$ cat src/rtl/hmi_pkg.sv
// Shared types and default timing constants for the push-button filter.
package hmi_pkg;

  typedef enum logic [2:0] {
    ST_IDLE,
    ST_DB_DN,
    ST_HELD,
    ST_REPEAT,
    ST_DB_UP
  } key_state_e;

  localparam int TICK_DIV_DEF   = 50000;
  localparam int DB_TICKS_DEF   = 20;
  localparam int RPT_DELAY_DEF  = 500;
  localparam int RPT_PERIOD_DEF = 100;

  function automatic int max3(input int a, input int b, input int c);
    int m;
    m = (a > b) ? a : b;
    return (m > c) ? m : c;
  endfunction

endpackage

$ cat src/rtl/key_chan.sv
// One key: 2-flop synchronizer, debounce/auto-repeat FSM and its tick counter.
// All outputs registered; state only advances on tick_i cycles.
module key_chan
  import hmi_pkg::*;
#(
  parameter int DB_TICKS   = DB_TICKS_DEF,
  parameter int RPT_DELAY  = RPT_DELAY_DEF,
  parameter int RPT_PERIOD = RPT_PERIOD_DEF
) (
  input  logic clk_sys,
  input  logic rst_n,
  input  logic tick_i,
  input  logic key_n_i,
  output logic level_o,
  output logic press_o,
  output logic release_o,
  output logic rpt_o
);

  localparam int CNT_MAX = max3(DB_TICKS, RPT_DELAY, RPT_PERIOD);
  localparam int CW      = (CNT_MAX > 1) ? $clog2(CNT_MAX) : 1;
  localparam logic [CW-1:0] DB_LAST     = CW'(DB_TICKS - 1);
  localparam logic [CW-1:0] DELAY_LAST  = CW'(RPT_DELAY - 1);
  localparam logic [CW-1:0] PERIOD_LAST = CW'(RPT_PERIOD - 1);

  logic [1:0]    sync_q;
  key_state_e    state_q, state_d;
  logic [CW-1:0] cnt_q, cnt_d;
  logic          from_rpt_q, from_rpt_d;
  logic          level_q, level_d;
  logic          press_q, press_d;
  logic          release_q, release_d;
  logic          rpt_q, rpt_d;
  logic          pressed;

  assign pressed = ~sync_q[1];

  always_comb begin
    state_d    = state_q;
    cnt_d      = cnt_q;
    from_rpt_d = from_rpt_q;
    level_d    = level_q;
    press_d    = 1'b0;
    release_d  = 1'b0;
    if (tick_i) begin
      unique case (state_q)
        ST_IDLE: begin
          if (pressed) begin
            if (DB_TICKS <= 1) begin
              state_d = ST_HELD;
              cnt_d   = '0;
              press_d = 1'b1;
              level_d = 1'b1;
            end else begin
              state_d = ST_DB_DN;
              cnt_d   = CW'(1);
            end
          end
        end
        ST_DB_DN: begin
          if (!pressed) begin
            state_d = ST_IDLE;
            cnt_d   = '0;
          end else if (cnt_q == DB_LAST) begin
            state_d = ST_HELD;
            cnt_d   = '0;
            press_d = 1'b1;
            level_d = 1'b1;
          end else begin
            cnt_d = cnt_q + CW'(1);
          end
        end
        ST_HELD, ST_REPEAT: begin
          if (!pressed) begin
            // Remember where we came from so a bounce during release resumes it.
            from_rpt_d = (state_q == ST_REPEAT);
            if (DB_TICKS <= 1) begin
              state_d   = ST_IDLE;
              cnt_d     = '0;
              release_d = 1'b1;
              level_d   = 1'b0;
            end else begin
              state_d = ST_DB_UP;
              cnt_d   = CW'(1);
            end
          end else if (cnt_q == ((state_q == ST_HELD) ? DELAY_LAST : PERIOD_LAST)) begin
            state_d = ST_REPEAT;
            cnt_d   = '0;
            press_d = 1'b1;
          end else begin
            cnt_d = cnt_q + CW'(1);
          end
        end
        ST_DB_UP: begin
          if (pressed) begin
            state_d = from_rpt_q ? ST_REPEAT : ST_HELD;
            cnt_d   = '0;
          end else if (cnt_q == DB_LAST) begin
            state_d   = ST_IDLE;
            cnt_d     = '0;
            release_d = 1'b1;
            level_d   = 1'b0;
          end else begin
            cnt_d = cnt_q + CW'(1);
          end
        end
        default: begin
          state_d = ST_IDLE;
          cnt_d   = '0;
          level_d = 1'b0;
        end
      endcase
    end
    rpt_d = (state_d == ST_REPEAT);
  end

  always_ff @(posedge clk_sys) begin
    if (!rst_n) begin
      sync_q     <= 2'b11;
      state_q    <= ST_IDLE;
      cnt_q      <= '0;
      from_rpt_q <= 1'b0;
      level_q    <= 1'b0;
      press_q    <= 1'b0;
      release_q  <= 1'b0;
      rpt_q      <= 1'b0;
    end else begin
      sync_q     <= {sync_q[0], key_n_i};
      state_q    <= state_d;
      cnt_q      <= cnt_d;
      from_rpt_q <= from_rpt_d;
      level_q    <= level_d;
      press_q    <= press_d;
      release_q  <= release_d;
      rpt_q      <= rpt_d;
    end
  end

  assign level_o   = level_q;
  assign press_o   = press_q;
  assign release_o = release_q;
  assign rpt_o     = rpt_q;

endmodule

$ cat src/rtl/key_filter.sv
// Three-key debounce/auto-repeat filter: shared sample-tick prescaler feeding one key_chan per key.
// Outputs registered inside each channel; no backpressure.
module key_filter
  import hmi_pkg::*;
#(
  parameter int TICK_DIV   = TICK_DIV_DEF,
  parameter int DB_TICKS   = DB_TICKS_DEF,
  parameter int RPT_DELAY  = RPT_DELAY_DEF,
  parameter int RPT_PERIOD = RPT_PERIOD_DEF
) (
  input  logic       clk_sys,
  input  logic       rst_n,
  input  logic [2:0] key_in,
  output logic [2:0] key_level,
  output logic [2:0] key_press,
  output logic [2:0] key_release,
  output logic [2:0] key_rpt
);

  localparam int PW = (TICK_DIV > 1) ? $clog2(TICK_DIV) : 1;
  localparam logic [PW-1:0] PRESC_LAST = PW'(TICK_DIV - 1);

  logic [PW-1:0] presc_q, presc_d;
  logic          tick;

  assign tick    = (presc_q == PRESC_LAST);
  assign presc_d = tick ? '0 : presc_q + PW'(1);

  always_ff @(posedge clk_sys) begin
    if (!rst_n) begin
      presc_q <= '0;
    end else begin
      presc_q <= presc_d;
    end
  end

  for (genvar g = 0; g < 3; g++) begin : g_chan
    key_chan #(
      .DB_TICKS  (DB_TICKS),
      .RPT_DELAY (RPT_DELAY),
      .RPT_PERIOD(RPT_PERIOD)
    ) u_chan (
      .clk_sys  (clk_sys),
      .rst_n    (rst_n),
      .tick_i   (tick),
      .key_n_i  (key_in[g]),
      .level_o  (key_level[g]),
      .press_o  (key_press[g]),
      .release_o(key_release[g]),
      .rpt_o    (key_rpt[g])
    );
  end

endmodule

$ cat config.mk
export PLATFORM = asap7
export DESIGN_NAME = key_filter
export DESIGN_NICKNAME = d
export VERILOG_FILES = /design/src/rtl/hmi_pkg.sv /design/src/rtl/key_chan.sv /design/src/rtl/key_filter.sv
export SDC_FILE = /design/constraint.sdc
export NUM_CORES = 1
export LEC_CHECK = 0
export ABC_AREA = 0
export BUFFER_PORTS_ARGS = -buffer_cell BUFx4_ASAP7_75t_R
export CORE_MARGIN = 3
export CORE_UTILIZATION = 50
export CORNER = WC
export CTS_CLUSTER_SIZE = 24
export DETAILED_ROUTE_END_ITERATION = 16
export PLACE_DENSITY = 0.71
export SLEW_MARGIN = 20
export SYNTH_ARGS = -nofsm -noshare
export SYNTH_HDL_FRONTEND = slang
export SYNTH_SLANG_ARGS = --single-unit
$ cat constraint.sdc
# times in ps, capacitances in fF
create_clock -name clk_sys -period 545 [get_ports clk_sys]
set_input_delay 54.5 -clock clk_sys [delete_from_list [all_inputs] [get_ports clk_sys]]
set_output_delay 54.5 -clock clk_sys [all_outputs]
set_load 1 [all_outputs]
==> results.cfg, run 1 <==
[clocking]
tritoncts = built
clockBufferDepth = 2
cts.clk_slew.worst_paths_ps = 36
cts_setup_buffers = 0
clk_latency_ps = 95
numCtsBuffers = 9
h-tree-depth = 3
cts.sinks = 73
clock-root-buffer = BUFx4

[setup_path]
path_max_fanout = 11
critical_path.max_stage_delay_ps = 99
required_ps = 620
crit_family = simple AND/OR/NAND/NOR gates
crit_chain = OR4x2 > OR5x2 > OR3x1 > BUFx3 > OR3x1 > XOR2x2 > AND2x2
slowest_stage = OR5x2
critical_path.startpoint_type = register
critPathBufInv = 1
worst_path_most_repeated_cell = OR3x1
critical_path_class = register to register
cp_data_arrival_time_ps = 603
cp-end-kind = register

[die]
die_x_microns = 16.8
dieArea_sq_um = 282
core_sq_um = 113
io-pin-count = 17
initial_core_util_pct = 51.5
die_h_microns = 16.8
fp-row-count = 39

[placement]
placed_area_sq_um = 61.2
dp_hpwl_microns = 750
dp_slack_ps = 21.7
place_congestion = 0.553
numPortBuffers = 16

[drt]
drc = 0
first_iter_violations = 139
vias_per_cell = 7.12
dr.pass1.iters = 4
drt.antenna.violating_nets = 0
wirelength_microns = 1040
post_drt_wl_per_cell_microns = 1.82
vias = 4051

[worst_hold_path]
hold_path.class = primary input to register

[power_and_ir_drop]
peakVddDrop_uv = 1770
cellPowerDensity_nw_per_um2 = 3620
p_leak_nw = 889
total_power_w = 0.000229

[synthesis]
syn-instance-count = 466
syn-num-nets = 471
yosysTopAreaCell = DFFHQNx1
async_flop_share_pct = 0
yosysTopAreaCellShare_pct = 36.6
ys.flop_type = DFFHQNx1
ys_top_cells_by_area = DFFHQNx1 37%, AND3x1 6.3%, NAND2x1 5.0%
synth_seq_area_share_pct = 36.6
postSynthAreaPerCell_sq_um = 0.125
synth_area_sq_um = 58.2
ys_warn_count = 1
ys_ff_latch = 73
synth_cell_types = 34

[global_route]
grt.total_usage_pct = 4.53
grt_max_degree = 30
first_global_vias = 3774
grt_pass1_wl_microns = 1710
gr-total-overflow = 0

[finish]
final_nets = 491
synthToLayoutAreaGrowth_pct = 8.81
design_area_sq_um = 63.4
final_core_util_pct = 56.0
n_antenna_cell = 0
drive_gt1_share_pct = 35.2

[timing]
slew_violations = 0
tightest_slew_ps = 98.0
setup_violations = 0
skew_ps = 6.37
rsz0062_at_grt = false
fmax_ghz = 1.90
min_period_ps = 527
hold_viol_final = 0
finalWorstSetupSlack_ps = 17.6
relSlewSlack_pct = 69.4
period_share_pct = 96.8

[job]
maxCapViolCount = 0

[outcome]
status = finished, final reports clean
==> layer usage <==
layer | vias up | track usage (%) | wire length (microns)
M7 | - | 0 | 0
M2 | 2155 | 9.81 | 403
M6 | 0 | 0 | 0
M4 | 25 | 1.63 | 75
M5 | 0 | 1.49 | 31
M3 | 208 | 9.02 | 524
M1 | 1663 | - | -
==> worst register-to-register path: stages (launching register included) <==
cell and delay, ps:
DFFHQNx1 87, OR4x2 74, OR5x2 99, OR3x1 67, BUFx3 50, OR3x1 53
XOR2x2 51, AND2x2 28
==> path summary, 6_finish.rpt <==
check | start | endpoint | slack [ps] | cells after the start
hold reg to reg | g_chan[2].u_chan.sync_q[0] | g_chan[2].u_chan.sync_q[1] | 64 | 1
hold / removal | rst_n | g_chan[2].u_chan.sync_q[1] | 13 | 2
setup reg to reg | presc_q[2] | g_chan[2].u_chan.cnt_q[1] | 18 | 7
setup / recovery | presc_q[2] | g_chan[2].u_chan.cnt_q[1] | 18 | 7
==> through the flow <==
stage / hold WS [ps] / TNS [ps] / cells
final: 13.3 / 0 / 569
after global routing: 8.07 / 0 / 569
after floorplan: 67.4 / -21.5 / 466
after global placement: 67.6 / 0 / 550
after detailed placement: 68.6 / 0 / 550
after CTS: 1.08 / 0 / 566
==> synth_stat cells, drive strengths merged (8+ instances only) <==
cell	count
AND4	14
BUF	37
AND2	29
OR3	33
AND5	8
XOR2	11
OR2	15
OA21	16
OR4	17
DFFHQN	73
NOR2	23
AND3	45
NAND2	33
INV	42
OA211	16
AO21	10
OR5	9
OAI21	12
==> cell usage in the layout (no fill, tap or decap), drive strengths merged <==
master,n
INV,45
AOI22,2
OA21,16
AO32,3
OA31,4
AND2,29
OR4,17
OR3,33
BUF,59
AO22,1
AO211,1
OAI21,12
NAND2,33
XOR2,11
AND4,14
OR5,9
AND3,45
AND5,8
AO21,10
DFFHQN,73
NOR2,23
OA211,16
AOI21,4
NOR3,2
OA221,1
AO221,2
OR2,15
XNOR2,3
==> repair_timing <==
action                                 CTS  global route
hold buffers                             0             3
resized for setup                        0             0
endpoints found under the hold margin    0             3
==> where the power goes <==
| group | switching, W | leakage, nW | internal (W) |
|---|---|---|---|
| clock network | 0.0000441 | 35.0 | 0.0000493 |
| registers | 0.000000552 | 188 | 0.000125 |
| logic | 0.00000514 | 666 | 0.00000401 |
| total | 0.0000497 | 889 | 0.000179 |
==> registers in the layout, summed over array words and instances, names as in the netlist <==
signal	flops
g_chan.u_chan.release_o	3
g_chan.u_chan.from_rpt_q	3
g_chan.u_chan.sync_q	6
g_chan.u_chan.level_o	3
presc_q	16
g_chan.u_chan.rpt_o	3
g_chan.u_chan.cnt_q	27
g_chan.u_chan.press_o	3
g_chan.u_chan.state_q	9
==> final cells by class <==
cell class | count | area (sq um)
clock buffer | 13 | 1.75
clock inverter | 3 | 0.219
fill | 606 | 49.8
inverter | 42 | 1.84
multi-input combinational | 314 | 32.1
sequential | 73 | 21.3
tap | 78 | 2.27
timing repair buffer | 46 | 3.85
==> kinds of logic after synthesis <==
logic type,synth area share (%)
and+or+nand+nor,36.5
AOI/OAI and AO/OA,14.8
xor gates and xnor gates,3.86
DFF,36.6
buffers and inverters,8.24
Note: power is estimated with default switching activity, not from simulation.
==> run 2: changes to the inputs <==
--- a/config.mk
+++ b/config.mk
@@ -7,7 +7,6 @@
 export LEC_CHECK = 0
 export ABC_AREA = 0
 export BUFFER_PORTS_ARGS = -buffer_cell BUFx4_ASAP7_75t_R
-export CORE_MARGIN = 3
 export CORE_UTILIZATION = 50
 export CORNER = WC
 export CTS_CLUSTER_SIZE = 24
==> results.cfg, run 2 (same netlist as run 1, synthesis figures left out) <==
[finish]
synthToLayoutAreaGrowth_pct = 8.86
regMostFlops = g_chan.u_chan.cnt_q
final_core_util_pct = 56.0
layout_common_cells = 73 x DFFHQNx1, 42 x INVx1, 42 x AND3x1, 33 x NAND2x1, 32 x OR3x1
n_antenna_cell = 0
final_nets = 493
largest_register_ffs = 27
drive_gt1_share_pct = 35.8
layout.cells.most_common = DFFHQNx1
top_regs = g_chan.u_chan.cnt_q (27), presc_q (16), g_chan.u_chan.state_q (9)
layout.cells.non_filler = 570
design_area_sq_um = 63.4

[drt]
dr.pass1.iters = 4
wirelength_microns = 1010
vias_per_cell = 7.13
vias = 4062
post_drt_wl_per_cell_microns = 1.76
drt.antenna.violating_nets = 0
first_iter_violations = 126
drc = 0

[placement]
dp_slack_ps = 12.0
placed_area_sq_um = 61.2
dp.cells = 550
dp_hpwl_microns = 733
numPortBuffers = 16
place_congestion = 0.578

[worst_hold_path]
hold_path.class = primary input to register
hold_depth = 2
whs_endpoint = g_chan[1].u_chan.sync_q[1]
hold_start = rst_n

[clocking]
clock-root-buffer = BUFx4
cts.sinks = 73
h-tree-depth = 3
clk_latency_ps = 93
clockBufferDepth = 2
numCtsBuffers = 9
tritoncts = built
cts.clk_slew.worst_paths_ps = 34

[setup_path]
critical_path.startpoint_type = register
slowest_stage = OR5x2
critPathBufInv = 1
path_max_fanout = 5
crit_family = simple AND/OR/NAND/NOR gates
r2r_start = presc_q[0]
critical_path.max_stage_delay_ps = 91
required_ps = 617
cp_data_arrival_time_ps = 604
critical_path_class = register to register
r2r-end = g_chan[2].u_chan.cnt_q[6]
cp-end-kind = register
crit_chain = OR4x2 > OR5x2 > BUFx3 > OR5x2 > OR3x1 > OAI21x1 > AND3x1
worst_path_most_repeated_cell = OR5x2
r2r_setup_slack_ps = 13
rr_worst_depth = 7

[power_and_ir_drop]
cellPowerDensity_nw_per_um2 = 3470
peakVddDrop_uv = 1620
total_power_w = 0.000220
p_leak_nw = 886

[die]
io-pin-count = 17
dieArea_sq_um = 164
core_sq_um = 113
fp-row-count = 39
die_x_microns = 12.8
initial_core_util_pct = 51.5
die_h_microns = 12.8

[global_route]
gr-total-overflow = 0
grt.total_usage_pct = 7.83
first_global_vias = 3799
grt_max_degree = 30
grt_pass1_wl_microns = 1690

[timing]
period_share_pct = 97.6
finalWorstSetupSlack_ps = 13.0
slew_violations = 0
min_period_ps = 532
tightest_slew_ps = 110
setup_violations = 0
skew_ps = 6.88
rsz0062_at_grt = false
hold_viol_final = 0
relSlewSlack_pct = 65.7
fmax_ghz = 1.88

[outcome]
status = finished, final reports clean

[job]
maxCapViolCount = 0
-- run 2: worst max-delay path by stage --
stage / startpoint / endpoint / slack [ps] / cells past startpoint
3_3_place_gp: presc_q[0] / g_chan[1].u_chan.cnt_q[6] / 18 / 7
3_5_place_dp: presc_q[2] / g_chan[1].u_chan.cnt_q[6] / 12 / 7
2_1_floorplan: presc_q[0] / g_chan[0].u_chan.cnt_q[6] / -12 / 6
4_1_cts: presc_q[2] / g_chan[1].u_chan.cnt_q[6] / 4 / 7
5_1_grt: presc_q[0] / g_chan[2].u_chan.cnt_q[6] / 0.6 / 7
6_report: presc_q[0] / g_chan[2].u_chan.cnt_q[6] / 13 / 7
-- run 2: metal layers --
metal | routed length, microns | track usage, %
M2 | 402 | 18.3
M3 | 494 | 15.3
M4 | 82 | 2.11
M5 | 25 | 2.68
M6 | 0 | 0
M7 | 0 | 0
-- run 2: final cells by class --
| cell class | instances | area, sq um |
|---|---|---|
| fill | 568 | 49.8 |
| multi-input combinational | 314 | 32.3 |
| sequential | 73 | 21.3 |
| timing repair buffer | 48 | 3.99 |
| tap | 78 | 2.27 |
| inverter | 42 | 1.84 |
| clock buffer | 14 | 1.63 |
| clock inverter | 1 | 0.0729 |
-- run 2: worst reg2reg max path: cells and delay by family, from the launching register on --
kind                   cells  stage delay [ps]
AND/OR/NAND/NOR            5              360
buffers and inverters      1               43
flip-flops                 1               85
AO/OA/AOI/OAI              1               22
-- run 2: repair_timing --
item	CTS	global route
hold endpoints to repair	0	3
hold buffers	0	3
setup buffers	0	2
setup endpoints to repair	0	16
gates resized for setup	0	3
-- run 2: where the power goes --
| part | switching, W | internal, W |
|---|---|---|
| registers | 0.000000598 | 0.000125 |
| logic | 0.00000518 | 0.00000419 |
| clock network | 0.0000411 | 0.0000423 |
| total | 0.0000469 | 0.000172 |
-- run 2: metrics by stage --
| stage | TNS [ps] | hold slack, ps |
|---|---|---|
| floorplan | -21.5 | 67.4 |
| global placement | 0 | 67.4 |
| detailed placement | 0 | 68.0 |
| CTS | 0 | 2.91 |
| global route | 0 | 10.9 |
| finish | 0 | 13.0 |
==> run 3: changes to the inputs <==
--- a/config.mk
+++ b/config.mk
@@ -5,7 +5,7 @@
 export SDC_FILE = /design/constraint.sdc
 export NUM_CORES = 1
 export LEC_CHECK = 0
-export ABC_AREA = 0
+export ABC_AREA = 1
 export BUFFER_PORTS_ARGS = -buffer_cell BUFx4_ASAP7_75t_R
 export CORE_UTILIZATION = 50
 export CORNER = WC
==> results.cfg, run 3 <==
[outcome]
status = finished, final reports clean

[placement]
numPortBuffers = 16
dp_hpwl_microns = 907
place_congestion = 0.522
placed_area_sq_um = 75.0
dp.cells = 678

[setup_path]
rr_worst_depth = 8
r2r-end = g_chan[2].u_chan.cnt_q[3]
critical_path.startpoint_type = register
crit_start = presc_q[0]
cp_data_arrival_time_ps = 562
r2r_start = presc_q[0]
critical_path_class = register to register
r2r_setup_slack_ps = 52
path_max_fanout = 10
required_ps = 614
cp-end-kind = register

[finish]
regMostFlops = g_chan.u_chan.cnt_q
n_fill_cell = 752
n_antenna_cell = 0
layout_common_cells = 77 x INVx1, 73 x DFFHQNx1, 66 x NOR2x1, 59 x NAND2x1, 50 x AOI21x1
final_core_util_pct = 54.5
drive_gt1_share_pct = 18.9
layout.cells.most_common = INVx1
synthToLayoutAreaGrowth_pct = 6.97
layout.cells.non_filler = 698
largest_register_ffs = 27
top_regs = g_chan.u_chan.cnt_q (27), presc_q (16), g_chan.u_chan.state_q (9)
final_nets = 610
design_area_sq_um = 77.7

[worst_hold_path]
whs_endpoint = g_chan[1].u_chan.sync_q[1]
hold_start = rst_n
hold_path.class = primary input to register
hold_depth = 3

[timing]
min_period_ps = 493
tightest_slew_ps = 193
fin_tns_setup_ps = 0
setup_violations = 0
whs_ps = 21.5
fmax_ghz = 2.03
skew_ps = 8.20
slew_violations = 0
rsz0062_at_grt = false
relSlewSlack_pct = 39.8
hold_viol_final = 0
period_share_pct = 90.4

[synthesis]
synth_area_sq_um = 72.6
ys_warn_count = 1
ys_top_cells_by_area = DFFHQNx1 29%, NAND3x1 8.8%, AOI21x1 8.0%
ys.flop_type = DFFHQNx1
async_flop_share_pct = 0
postSynthAreaPerCell_sq_um = 0.122
synth_seq_area_share_pct = 29.3
synth_cell_types = 30
yosysTopAreaCellShare_pct = 29.3
syn-num-nets = 601
yosysTopAreaCell = DFFHQNx1
syn-instance-count = 596
yosys.cell_count.top_type = INVx1
ys_ff_latch = 73
yosys-top-cells-count = 77 x INVx1, 73 x DFFHQNx1, 66 x NOR2x1, 59 x NAND2x1, 50 x AOI21x1

[clocking]
cts_setup_buffers = 0
cts.sinks = 73
cts.clk_slew.worst_paths_ps = 41
numCtsBuffers = 9
cts_resized = 0
tritoncts = built
clock-root-buffer = BUFx4
h-tree-depth = 3
clockBufferDepth = 2
clk_latency_ps = 96

[power_and_ir_drop]
peakVddDrop_uv = 1890
p_leak_nw = 975
cellPowerDensity_nw_per_um2 = 3140

[drt]
dr.pass1.iters = 3
wirelength_microns = 1180
routed.top_layer = M5
vias_per_cell = 6.77
vias = 4723
m3WireLength_microns = 593
drt.antenna.violating_nets = 0
drt-m2-wl_microns = 486
post_drt_wl_per_cell_microns = 1.69
m4_length_microns = 81
first_iter_violations = 95
drc = 0

[die]
dieArea_sq_um = 197
die_x_microns = 14.0
initial_core_util_pct = 51.0
fp-row-count = 44
core_sq_um = 142
io-pin-count = 17
die_h_microns = 14.0

[global_route]
grt.total_usage_pct = 7.81
grt_pass1_wl_microns = 2010
first_global_vias = 4483
grt_max_degree = 18
gr-total-overflow = 0

[job]
maxCapViolCount = 0
-- run 3: routing by layer --
metal	vias to the layer above	global-route usage, %
M1	1940	-
M2	2589	18.0
M3	171	15.7
M4	23	2.29
M5	0	1.99
M6	0	0
M7	-	0
-- run 3: worst max-delay path, stage by stage (launching register included) --
cell      delay [ps]
DFFHQNx1         107
NOR2x2            38
NAND2x2           42
INVx4             20
NAND2x2           34
BUFx2             57
NOR3x1            84
OR2x2             64
AOI21x1           18
-- run 3: kinds of logic after synthesis --
family,count (synthesis),synth area share [%]
AO/OA/AOI/OAI,122,19.2
flip-flops,73,29.3
AND/OR/NAND/NOR,266,37.7
buffers and inverters,110,8.17
XOR/XNOR,25,5.52
-- run 3: worst max-delay path by stage --
| stage | end | slack (ps) | cells past startpoint |
|---|---|---|---|
| 2_1_floorplan | g_chan[0].u_chan.rpt_o | 98 | 10 |
| 3_3_place_gp | g_chan[2].u_chan.cnt_q[3] | 70 | 8 |
| 3_5_place_dp | g_chan[2].u_chan.cnt_q[1] | 59 | 8 |
| 4_1_cts | g_chan[2].u_chan.cnt_q[1] | 50 | 8 |
| 5_1_grt | g_chan[2].u_chan.cnt_q[3] | 29 | 8 |
| 6_report | g_chan[2].u_chan.cnt_q[3] | 52 | 8 |
-- run 3: cell type report --
type	instances	area (sq um)	area share (%)
multi-input combinational	413	45.4	58.4
sequential	73	21.3	27.4
inverter	81	3.63	4.68
tap	88	2.57	3.30
timing repair buffer	27	2.43	3.14
clock buffer	15	2.26	2.91
clock inverter	1	0.102	0.131
-- run 3: report_power, final --
| part | internal (W) | switching, W |
|---|---|---|
| Clock | 0.0000642 | 0.0000455 |
| Combinational | 0.00000246 | 0.00000490 |
| Sequential | 0.000125 | 0.00000105 |
| Total | 0.000192 | 0.0000514 |
-- run 3: what timing repair did --
item | in CTS | in global routing
hold buffers | 2 | 2
hold endpoints to repair | 2 | 2
setup endpoints to repair | 0 | 0
-- run 3: stage by stage --
step                      worst slack (ps)  power (W)
after floorplan                       98.3   0.000138
after global placement                70.4   0.000139
after detailed placement              59.3   0.000139
after CTS                             49.8   0.000245
after global routing                  29.2   0.000250
final                                 52.1   0.000244
